===== config.mk =====
export PLATFORM = asap7
export DESIGN_NAME = id_exe_pipe_flat
export DESIGN_NICKNAME = d
export VERILOG_FILES = /design/src/rtl/id_exe_pipe_if.sv /design/src/rtl/id_exe_pipe.sv /design/src/flat_wrapper.sv
export SDC_FILE = /design/constraint.sdc
export NUM_CORES = 1
export LEC_CHECK = 0
export BUFFER_PORTS_ARGS = -buffer_cell BUFx3_ASAP7_75t_R
export CAP_MARGIN = 0
export CORE_UTILIZATION = 50
export CORNER = TC
export DETAILED_ROUTE_END_ITERATION = 8
export MAX_ROUTING_LAYER = M5
export PLACE_DENSITY_LB_ADDON = 0.1
export SETUP_SLACK_MARGIN = 20.0
export SYNTH_ARGS = -nofsm -noshare
export SYNTH_HDL_FRONTEND = slang
export SYNTH_SLANG_ARGS = --single-unit

===== constraint.sdc =====
# times in ps, capacitances in fF
create_clock -name clk_i_IDEXE -period 301 [get_ports clk_i_IDEXE]
set_input_delay 30.1 -clock clk_i_IDEXE [delete_from_list [all_inputs] [get_ports clk_i_IDEXE]]
set_output_delay 30.1 -clock clk_i_IDEXE [all_outputs]
set_load 5 [all_outputs]

===== src/rtl/id_exe_pipe_if.sv =====
// ID/EXE handshake bundle: decode-side capture port and EXE-side issue port.
// slave = pipeline register, master = decode/EXE environment.
interface id_exe_pipe_if #(
   parameter int DATA_W  = 32,
   parameter int ALUOP_W = 8,
   parameter int RADDR_W = 5
);
   logic               flush_i_IDEXE;
   logic               valid_i_IDEXE;
   logic               ready_o_IDEXE;
   logic               regWrite_i_IDEXE;
   logic [ALUOP_W-1:0] ALUOp_i_IDEXE;
   logic [RADDR_W-1:0] rd_i_IDEXE;
   logic [DATA_W-1:0]  rs1Data_i_IDEXE;
   logic [DATA_W-1:0]  imm_i_IDEXE;
   logic [DATA_W-1:0]  pc_i_IDEXE;
   logic               valid_o_IDEXE;
   logic               ready_i_IDEXE;
   logic               regWrite_o_IDEXE;
   logic [ALUOP_W-1:0] ALUOp_o_IDEXE;
   logic [RADDR_W-1:0] rd_o_IDEXE;
   logic [DATA_W-1:0]  rs1Data_o_IDEXE;
   logic [DATA_W-1:0]  imm_o_IDEXE;
   logic [DATA_W-1:0]  pc_o_IDEXE;
   logic [31:0]        bubbleCnt_o_IDEXE;

   modport slave (
      input  flush_i_IDEXE, valid_i_IDEXE, regWrite_i_IDEXE,
      input  ALUOp_i_IDEXE, rd_i_IDEXE, rs1Data_i_IDEXE,
      input  imm_i_IDEXE, pc_i_IDEXE, ready_i_IDEXE,
      output ready_o_IDEXE, valid_o_IDEXE, regWrite_o_IDEXE,
      output ALUOp_o_IDEXE, rd_o_IDEXE, rs1Data_o_IDEXE,
      output imm_o_IDEXE, pc_o_IDEXE, bubbleCnt_o_IDEXE
   );

   modport master (
      output flush_i_IDEXE, valid_i_IDEXE, regWrite_i_IDEXE,
      output ALUOp_i_IDEXE, rd_i_IDEXE, rs1Data_i_IDEXE,
      output imm_i_IDEXE, pc_i_IDEXE, ready_i_IDEXE,
      input  ready_o_IDEXE, valid_o_IDEXE, regWrite_o_IDEXE,
      input  ALUOp_o_IDEXE, rd_o_IDEXE, rs1Data_o_IDEXE,
      input  imm_o_IDEXE, pc_o_IDEXE, bubbleCnt_o_IDEXE
   );
endinterface


===== src/rtl/id_exe_pipe.sv =====
// ID/EXE pipeline register: 2-entry skid buffer (main M + skid S),
// flush/reset kill, bubble squash and a bubble-cycle counter.
module id_exe_pipe #(
   parameter int DATA_W  = 32,
   parameter int ALUOP_W = 8,
   parameter int RADDR_W = 5
) (
   input logic          clk_i_IDEXE,
   input logic          rst_i_IDEXE,
   id_exe_pipe_if.slave bus
);
   typedef struct packed {
      logic               rw;
      logic [ALUOP_W-1:0] op;
      logic [RADDR_W-1:0] rd;
      logic [DATA_W-1:0]  rs1;
      logic [DATA_W-1:0]  imm;
      logic [DATA_W-1:0]  pc;
   } pl_t;

   typedef enum logic [1:0] {
      EMPTY = 2'd0,
      ONE   = 2'd1,
      FULL  = 2'd3
   } state_t;

   state_t      state_q;
   pl_t         m_q;
   pl_t         s_q;
   pl_t         in_pl;
   logic [31:0] bubble_q;
   logic        in_fire;
   logic        out_fire;

   assign in_pl = '{
      rw:  bus.regWrite_i_IDEXE,
      op:  bus.ALUOp_i_IDEXE,
      rd:  bus.rd_i_IDEXE,
      rs1: bus.rs1Data_i_IDEXE,
      imm: bus.imm_i_IDEXE,
      pc:  bus.pc_i_IDEXE
   };

   // ready depends only on held state and reset, never on ready_i
   assign bus.ready_o_IDEXE = (state_q != FULL) & ~rst_i_IDEXE;
   assign bus.valid_o_IDEXE = (state_q != EMPTY);

   assign in_fire  = bus.valid_i_IDEXE & bus.ready_o_IDEXE;
   assign out_fire = bus.valid_o_IDEXE & bus.ready_i_IDEXE;

   always_ff @(posedge clk_i_IDEXE) begin
      if (rst_i_IDEXE) begin
         state_q  <= EMPTY;
         m_q      <= '0;
         s_q      <= '0;
         bubble_q <= '0;
      end else begin
         if (!bus.valid_o_IDEXE) bubble_q <= bubble_q + 32'd1;
         if (bus.flush_i_IDEXE) begin
            state_q <= EMPTY;
         end else begin
            unique case (state_q)
               EMPTY: begin
                  if (in_fire) begin
                     m_q     <= in_pl;
                     state_q <= ONE;
                  end
               end
               ONE: begin
                  if (in_fire && out_fire) begin
                     m_q <= in_pl;
                  end else if (in_fire) begin
                     s_q     <= in_pl;
                     state_q <= FULL;
                  end else if (out_fire) begin
                     state_q <= EMPTY;
                  end
               end
               FULL: begin
                  if (out_fire) begin
                     m_q     <= s_q;
                     state_q <= ONE;
                  end
               end
               default: state_q <= EMPTY;
            endcase
         end
      end
   end

   assign bus.regWrite_o_IDEXE  = m_q.rw & bus.valid_o_IDEXE;
   assign bus.ALUOp_o_IDEXE     = bus.valid_o_IDEXE ? m_q.op : '0;
   assign bus.rd_o_IDEXE        = m_q.rd;
   assign bus.rs1Data_o_IDEXE   = m_q.rs1;
   assign bus.imm_o_IDEXE       = m_q.imm;
   assign bus.pc_o_IDEXE        = m_q.pc;
   assign bus.bubbleCnt_o_IDEXE = bubble_q;
endmodule


===== src/flat_wrapper.sv =====
// flat-port wrapper written by rule: the top's interface ports become plain ports
module id_exe_pipe_flat 
#(
   parameter int DATA_W  = 32,
   parameter int ALUOP_W = 8,
   parameter int RADDR_W = 5
)
  (clk_i_IDEXE, rst_i_IDEXE, bus_flush_i_IDEXE, bus_valid_i_IDEXE, bus_regWrite_i_IDEXE, bus_ALUOp_i_IDEXE, bus_rd_i_IDEXE, bus_rs1Data_i_IDEXE, bus_imm_i_IDEXE, bus_pc_i_IDEXE, bus_ready_i_IDEXE, bus_ready_o_IDEXE, bus_valid_o_IDEXE, bus_regWrite_o_IDEXE, bus_ALUOp_o_IDEXE, bus_rd_o_IDEXE, bus_rs1Data_o_IDEXE, bus_imm_o_IDEXE, bus_pc_o_IDEXE, bus_bubbleCnt_o_IDEXE);
  id_exe_pipe_if #(.DATA_W(DATA_W), .ALUOP_W(ALUOP_W), .RADDR_W(RADDR_W)) bus_i ();
  input logic clk_i_IDEXE;
  input logic rst_i_IDEXE;
  input wire logic [$bits(bus_i.flush_i_IDEXE)-1:0] bus_flush_i_IDEXE;
  input wire logic [$bits(bus_i.valid_i_IDEXE)-1:0] bus_valid_i_IDEXE;
  input wire logic [$bits(bus_i.regWrite_i_IDEXE)-1:0] bus_regWrite_i_IDEXE;
  input wire logic [$bits(bus_i.ALUOp_i_IDEXE)-1:0] bus_ALUOp_i_IDEXE;
  input wire logic [$bits(bus_i.rd_i_IDEXE)-1:0] bus_rd_i_IDEXE;
  input wire logic [$bits(bus_i.rs1Data_i_IDEXE)-1:0] bus_rs1Data_i_IDEXE;
  input wire logic [$bits(bus_i.imm_i_IDEXE)-1:0] bus_imm_i_IDEXE;
  input wire logic [$bits(bus_i.pc_i_IDEXE)-1:0] bus_pc_i_IDEXE;
  input wire logic [$bits(bus_i.ready_i_IDEXE)-1:0] bus_ready_i_IDEXE;
  output wire logic [$bits(bus_i.ready_o_IDEXE)-1:0] bus_ready_o_IDEXE;
  output wire logic [$bits(bus_i.valid_o_IDEXE)-1:0] bus_valid_o_IDEXE;
  output wire logic [$bits(bus_i.regWrite_o_IDEXE)-1:0] bus_regWrite_o_IDEXE;
  output wire logic [$bits(bus_i.ALUOp_o_IDEXE)-1:0] bus_ALUOp_o_IDEXE;
  output wire logic [$bits(bus_i.rd_o_IDEXE)-1:0] bus_rd_o_IDEXE;
  output wire logic [$bits(bus_i.rs1Data_o_IDEXE)-1:0] bus_rs1Data_o_IDEXE;
  output wire logic [$bits(bus_i.imm_o_IDEXE)-1:0] bus_imm_o_IDEXE;
  output wire logic [$bits(bus_i.pc_o_IDEXE)-1:0] bus_pc_o_IDEXE;
  output wire logic [$bits(bus_i.bubbleCnt_o_IDEXE)-1:0] bus_bubbleCnt_o_IDEXE;
  assign bus_i.flush_i_IDEXE = bus_flush_i_IDEXE;
  assign bus_i.valid_i_IDEXE = bus_valid_i_IDEXE;
  assign bus_i.regWrite_i_IDEXE = bus_regWrite_i_IDEXE;
  assign bus_i.ALUOp_i_IDEXE = bus_ALUOp_i_IDEXE;
  assign bus_i.rd_i_IDEXE = bus_rd_i_IDEXE;
  assign bus_i.rs1Data_i_IDEXE = bus_rs1Data_i_IDEXE;
  assign bus_i.imm_i_IDEXE = bus_imm_i_IDEXE;
  assign bus_i.pc_i_IDEXE = bus_pc_i_IDEXE;
  assign bus_i.ready_i_IDEXE = bus_ready_i_IDEXE;
  assign bus_ready_o_IDEXE = bus_i.ready_o_IDEXE;
  assign bus_valid_o_IDEXE = bus_i.valid_o_IDEXE;
  assign bus_regWrite_o_IDEXE = bus_i.regWrite_o_IDEXE;
  assign bus_ALUOp_o_IDEXE = bus_i.ALUOp_o_IDEXE;
  assign bus_rd_o_IDEXE = bus_i.rd_o_IDEXE;
  assign bus_rs1Data_o_IDEXE = bus_i.rs1Data_o_IDEXE;
  assign bus_imm_o_IDEXE = bus_i.imm_o_IDEXE;
  assign bus_pc_o_IDEXE = bus_i.pc_o_IDEXE;
  assign bus_bubbleCnt_o_IDEXE = bus_i.bubbleCnt_o_IDEXE;
  id_exe_pipe #(.DATA_W(DATA_W), .ALUOP_W(ALUOP_W), .RADDR_W(RADDR_W)) u_core (.clk_i_IDEXE(clk_i_IDEXE), .rst_i_IDEXE(rst_i_IDEXE), .bus(bus_i));
endmodule

==> flow_summary.yaml, run 1 <==
outcome:
  violations: "slew limit, setup timing"
  status: "finished, violations left"
clock_network:
  cts_made_buffers: 31
  clk_pin_slew_worst_paths_ps: 16
  clock_latency_ps: 103
  clockBufferDepth: 3
  cts-root-buf: "BUFx4"
  cts.sinks: 254
  htreeDepth: 1
  tritoncts: "built"
grt:
  grt_max_degree: 119
  first_global_vias: 13000
  grt-ovfl-total: 0
  track_usage: 0.149
  grt_pass1_wl_mm: 6.52
logic_synthesis:
  syn_inst: 1292
  synthXorXnorAreaFrac: 0.0179
  synthSimpleGateAreaFrac: 0.167
  synth-seq-cells: 254
  syn-cell-area_um2: 175
  synthArstFlopShare: 0
  synth.distinct_cells: 25
  syn_area_per_cell_um2: 0.135
  synthFlopType: "DFFHQNx1"
  synth_compound_area_frac: 0.268
  synthesis.nets: 1407
  synthAdderAreaFrac: 0
  synth_seq_area_share: 0.424
  synth_warnings: 1
  synth_comb_area_leader: "compound AO/OA/AOI/OAI gates"
power_and_ir_drop:
  leakage_nw: 267
  vdd_drop_max_mv: 3.10
  power.density_mw_per_mm2: 9130
finish:
  area_growth_pct: 40.3
  n_antenna_cell: 0
  final_common_cell: "BUFx2"
  mostFrequentLayoutCells: "BUFx2, BUFx3, DFFHQNx1"
  drive_gt1_frac: 0.619
  nets: 1939
  fin_util: 0.717
  fill_cells: 1534
timing:
  hold_viol: 0
  tightest_slew_ps: 343
  max_freq_mhz: 2580
  slew_headroom: -0.0733
  rsz0062_at_grt: "true"
  setup_viol: 121
  slew_violations: 37
  setup_tns_ps: -2831
  finalCritPeriodShare: 1.29
  final.min_clock_period_ps: 388
  setup_slack_ps: -87.3
  finClkSkew_ps: 8.30
die:
  start_util: 0.511
  die_w_um: 20.7
  die_area_um2: 428
  die_h_um: 20.7
  core_area_um2: 342
  rows: 68
  pin_count: 259
setup_path:
  worst_setup_path_end_kind: "register"
  start_kind: "register"
  max_stage_delay_ps: 90
  crit_slowest_cell: "OA211x2"
  path_max_fanout: 102
  arrival_ps: 467
  path_cells: "BUFx3 -> OR2x6 -> BUFx12f -> BUFx16f -> OA211x2 -> AOI211x1"
  criticalPathCategory: "register to register"
  crit_required_ps: 380
flow_run:
  max_cap_violations: 0
placed_design:
  gp_congestion: 0.577
  io_buffers: 258
  hpwl_mm: 2.25
routing:
  drt-m2-wl_mm: 1.72
  ant_nets: 0
  initialDrtViolationCount: 299
  vias: 13900
  wl_per_cell_um: 2.23
  route.detailed.drc: 0
  first_pass_iters: 4
  wl_m3_mm: 2.16
  m4_length_um: 350
  wl_mm: 4.41
  avgViaCountPerCell: 7.03
hold_path:
  hold_class: "input pin to register"
## synthesized netlist by cell type, types with 2 or more instances
master | count | area share
OR3x1 | 21 | 0.011
AND2x2 | 19 | 0.0095
AND2x4 | 2 | 0.0017
OR2x2 | 8 | 0.0040
BUFx2 | 207 | 0.086
AO21x1 | 2 | 0.0010
NOR2x1 | 12 | 0.0060
AND3x1 | 8 | 0.0040
OR4x1 | 20 | 0.012
AOI211x1 | 111 | 0.11
NAND2x1 | 226 | 0.11
OAI21x1 | 8 | 0.0053
XNOR2x2 | 14 | 0.013
DFFHQNx1 | 254 | 0.42
BUFx3 | 2 | 0.0010
XNOR2x1 | 5 | 0.0050
OR5x1 | 8 | 0.0053
AOI21x1 | 4 | 0.0027
OA211x2 | 221 | 0.15
INVx1 | 135 | 0.034
## through the flow
step	worst slack, ps	instance area, um2	hold WS [ps]	instances	total power (W)
4_1_cts	2.42	231	-21.5	1927	0.00222
6_report	-87.3	245	11.1	1980	0.00224
3_3_place_gp	8.64	190	50.4	1508	0.00133
3_5_place_dp	6.93	190	50.6	1508	0.00133
5_1_grt	-34.7	245	3.56	1980	0.00229
2_1_floorplan	14.8	175	26.6	1292	0.00125
## critical path, delay by kind of cell (launching register included)
kind / cells / cell delay, ps
buf+inv: 3 / 68
compound gates: 2 / 107
flops: 1 / 54
simple gates: 1 / 30
## power by group
group | internal (W) | switching (W) | total [W] | leakage [nW]
Combinational | 0.000184 | 0.000160 | 0.000344 | 201
Sequential | 0.00104 | 0.0000222 | 0.00106 | 56.1
Clock | 0.000472 | 0.000360 | 0.000831 | 10.2
Total | 0.00170 | 0.000542 | 0.00224 | 267
## state kept, by name (all words and copies together) (netlist names)
signal / count
u_core.bus.imm_o_IDEXE: 32
u_core.s_q: 110
u_core.bus.pc_o_IDEXE: 32
u_core.bus.rd_o_IDEXE: 5
u_core.bus.bubbleCnt_o_IDEXE: 32
u_core.m_q: 9
u_core.state_q: 2
u_core.bus.rs1Data_o_IDEXE: 32
## timing repair
| item | CTS | global route |
|---|---|---|
| hold buffers | 322 | 18 |
| setup buffers | 21 | 19 |
| cloned | 23 | 16 |
| setup endpoints to repair | 163 | 244 |
| endpoints found under the hold margin | 222 | 55 |
| resized for setup | 91 | 176 |
| pin swaps | 19 | 115 |
## cells by family after synthesis
kind of cell,count (synthesis)
buffers and inverters,346
and+or+nand+nor,326
AOI/OAI and AO/OA,347
DFF,254
xor gates and xnor gates,19
## area by class of cell
cell class,count,area (um2),share of cell area
Timing Repair Buffer,709,67.5,0.275
Sequential cell,254,74.1,0.302
Clock buffer,53,7.77,0.0317
Multi-Input combinational cell,692,85.8,0.350
Inverter,136,6.04,0.0246
Tap cell,136,3.97,0.0162
## routing by layer
metal,share of wire,up-vias,track usage
M7,0,-,-
M2,0.39,7543,0.272
M4,0.079,206,0.0265
M1,-,5377,-
M3,0.49,787,0.229
M5,0.041,0,0.0300
M6,0,0,-
## worst paths after layout
check                            startpoint                              to  slack (ps)  cells past startpoint
setup / recovery          u_core.state_q[0]      u_core.bus.imm_o_IDEXE[14]         -87                      6
hold reg to reg   u_core.bus.pc_o_IDEXE[14]       u_core.bus.pc_o_IDEXE[14]          58                      1
setup reg to reg          u_core.state_q[0]      u_core.bus.imm_o_IDEXE[14]         -87                      6
hold / removal                  rst_i_IDEXE  u_core.bus.rs1Data_o_IDEXE[10]          11                      4
Note: power is estimated with default switching activity, not from simulation.
==> run 2, diff against run 1 <==
--- a/config.mk
+++ b/config.mk
@@ -13,6 +13,7 @@
 export MAX_ROUTING_LAYER = M5
 export PLACE_DENSITY_LB_ADDON = 0.1
 export SETUP_SLACK_MARGIN = 20.0
+export SKIP_CTS_REPAIR_TIMING = 1
 export SYNTH_ARGS = -nofsm -noshare
 export SYNTH_HDL_FRONTEND = slang
 export SYNTH_SLANG_ARGS = --single-unit
==> run 2 against run 1 <==
- critical endpoint is now u_core.bus.pc_o_IDEXE[8]
- design area is 0.43% higher
- clock skew is 0.21 ps higher
- setup slack better by 72 ps
- critical path type unchanged
- global-route usage is 2.4 points lower
- the run ends with hold timing, setup timing unresolved
==> flow_summary.yaml, run 2 (synthesized netlist as in run 1, its figures left out) <==
routing:
  wl_per_cell_um: 2.29
  avgViaCountPerCell: 7.10
  first_pass_iters: 4
  ant_nets: 0
  drt-m2-wl_mm: 1.76
  wl_mm: 4.56
  initialDrtViolationCount: 284
  m4_length_um: 409
  route.detailed.drc: 0
  wl_m3_mm: 2.20
  vias: 14100
clock_network:
  clock_latency_ps: 103
  clockBufferDepth: 3
  cts.sinks: 254
  cts_made_buffers: 31
  cts-root-buf: "BUFx4"
  clk_pin_slew_worst_paths_ps: 16
  htreeDepth: 1
  tritoncts: "built"
finish:
  nets: 1946
  fin_util: 0.720
  mostFrequentLayoutCells: "BUFx2, BUFx3, DFFHQNx1"
  final_common_cell: "BUFx2"
  regMostFlops: "u_core.s_q"
  multi_input_area_um2: 83.8
  drive_gt1_frac: 0.602
  fill_cells: 1562
  postLayoutCellArea_um2: 246
  area_growth_pct: 40.9
  n_antenna_cell: 0
  largest_reg_flops: 110
  regArea_um2: 74.1
placed_design:
  dpl_cell_area_um2: 190
  hpwl_mm: 2.25
  gp_congestion: 0.577
  dpl_worst_slack_ps: 6.93
  io_buffers: 258
grt:
  grt-ovfl-total: 0
  track_usage: 0.125
  first_global_vias: 10900
  grt_pass1_wl_mm: 5.52
  grt_max_degree: 125
timing:
  slew_headroom: 0.404
  finClkSkew_ps: 8.51
  whs_ps: -18.4
  setup_tns_ps: -470
  hold_viol: 6
  rsz0062_at_grt: "true"
  setup_slack_ps: -15.8
  finalCritPeriodShare: 1.05
  final.min_clock_period_ps: 317
  tightest_slew_ps: 191
  slew_violations: 0
  max_freq_mhz: 3160
  setup_viol: 58
power_and_ir_drop:
  p_seq_frac: 0.474
  internal_power_w: 0.00170
  power.net_switching_w: 0.000543
  clock_power_share: 0.372
  power.density_mw_per_mm2: 9100
  vdd_drop_max_mv: 3.08
  finalPower_w: 0.00224
  leakage_nw: 274
  swShare: 0.242
  comb_power_share: 0.154
setup_path:
  crit_required_ps: 381
  rr_worst_depth: 9
  worst_setup_path_end_kind: "register"
  arrival_ps: 397
  path_max_fanout: 8
  start_kind: "register"
  criticalPathCategory: "register to register"
die:
  die_w_um: 20.7
  core_area_um2: 342
  die_area_um2: 428
  start_util: 0.511
  rows: 68
  die_h_um: 20.7
  pin_count: 259
hold_path:
  hold_class: "input pin to register"
  whs_path_depth: 4
outcome:
  status: "finished, violations left"
  violations: "hold timing, setup timing"
flow_run:
  max_cap_violations: 0
-- run 2: cell count changes in the layout (fill, tap and decap cells not counted), sizes merged --
cell  previous run  this run
BUF            762       769
-- run 2: worst max-delay path: stages, from the launching register on --
cell	delay, ps
DFFHQNx1	62
BUFx3	26
OR2x6	25
OA21x2	28
NOR3x2	31
BUFx6f	31
BUFx6f	18
BUFx12f	18
OA211x2	38
AOI211x1	15
-- run 2: power by group through the flow --
stage | Clock [W] | Sequential [W] | Combinational [W]
2_1_floorplan | 0 | 0.00109 | 0.000165
3_3_place_gp | 0 | 0.00109 | 0.000234
3_5_place_dp | 0 | 0.00109 | 0.000234
4_1_cts | 0.000835 | 0.00106 | 0.000236
5_1_grt | 0.000870 | 0.00106 | 0.000357
6_report | 0.000833 | 0.00106 | 0.000344
-- run 2: area by class of cell --
class / count / share of cell area
well taps: 136 / 0.0161
flip-flops and latches: 254 / 0.301
multi-input cells: 692 / 0.340
repair buffers: 716 / 0.287
inverters: 136 / 0.0245
clock buffers: 53 / 0.0316
-- run 2: worst paths after layout --
kind	startpoint	end	slack, ps
worst max-delay path	u_core.state_q[1]	u_core.bus.pc_o_IDEXE[8]	-16
worst min register to register	u_core.bus.rs1Data_o_IDEXE[27]	u_core.bus.rs1Data_o_IDEXE[27]	58
worst min-delay path	bus_ready_i_IDEXE	u_core.state_q[0]	-18
worst max register to register	u_core.state_q[1]	u_core.bus.pc_o_IDEXE[8]	-16
-- run 2: per-layer routing --
metal | global-route usage | part of all wire
M2 | 0.237 | 0.39
M3 | 0.177 | 0.48
M4 | 0.0282 | 0.090
M5 | 0.0321 | 0.041
M6 | - | 0
M7 | - | 0
-- run 2: stage by stage --
step | hold slack (ps) | instances
after floorplan | 26.6 | 1292
after global placement | 50.4 | 1508
after detailed placement | 50.6 | 1508
after CTS | -60.3 | 1561
after global routing | -22.6 | 1987
final | -18.4 | 1987
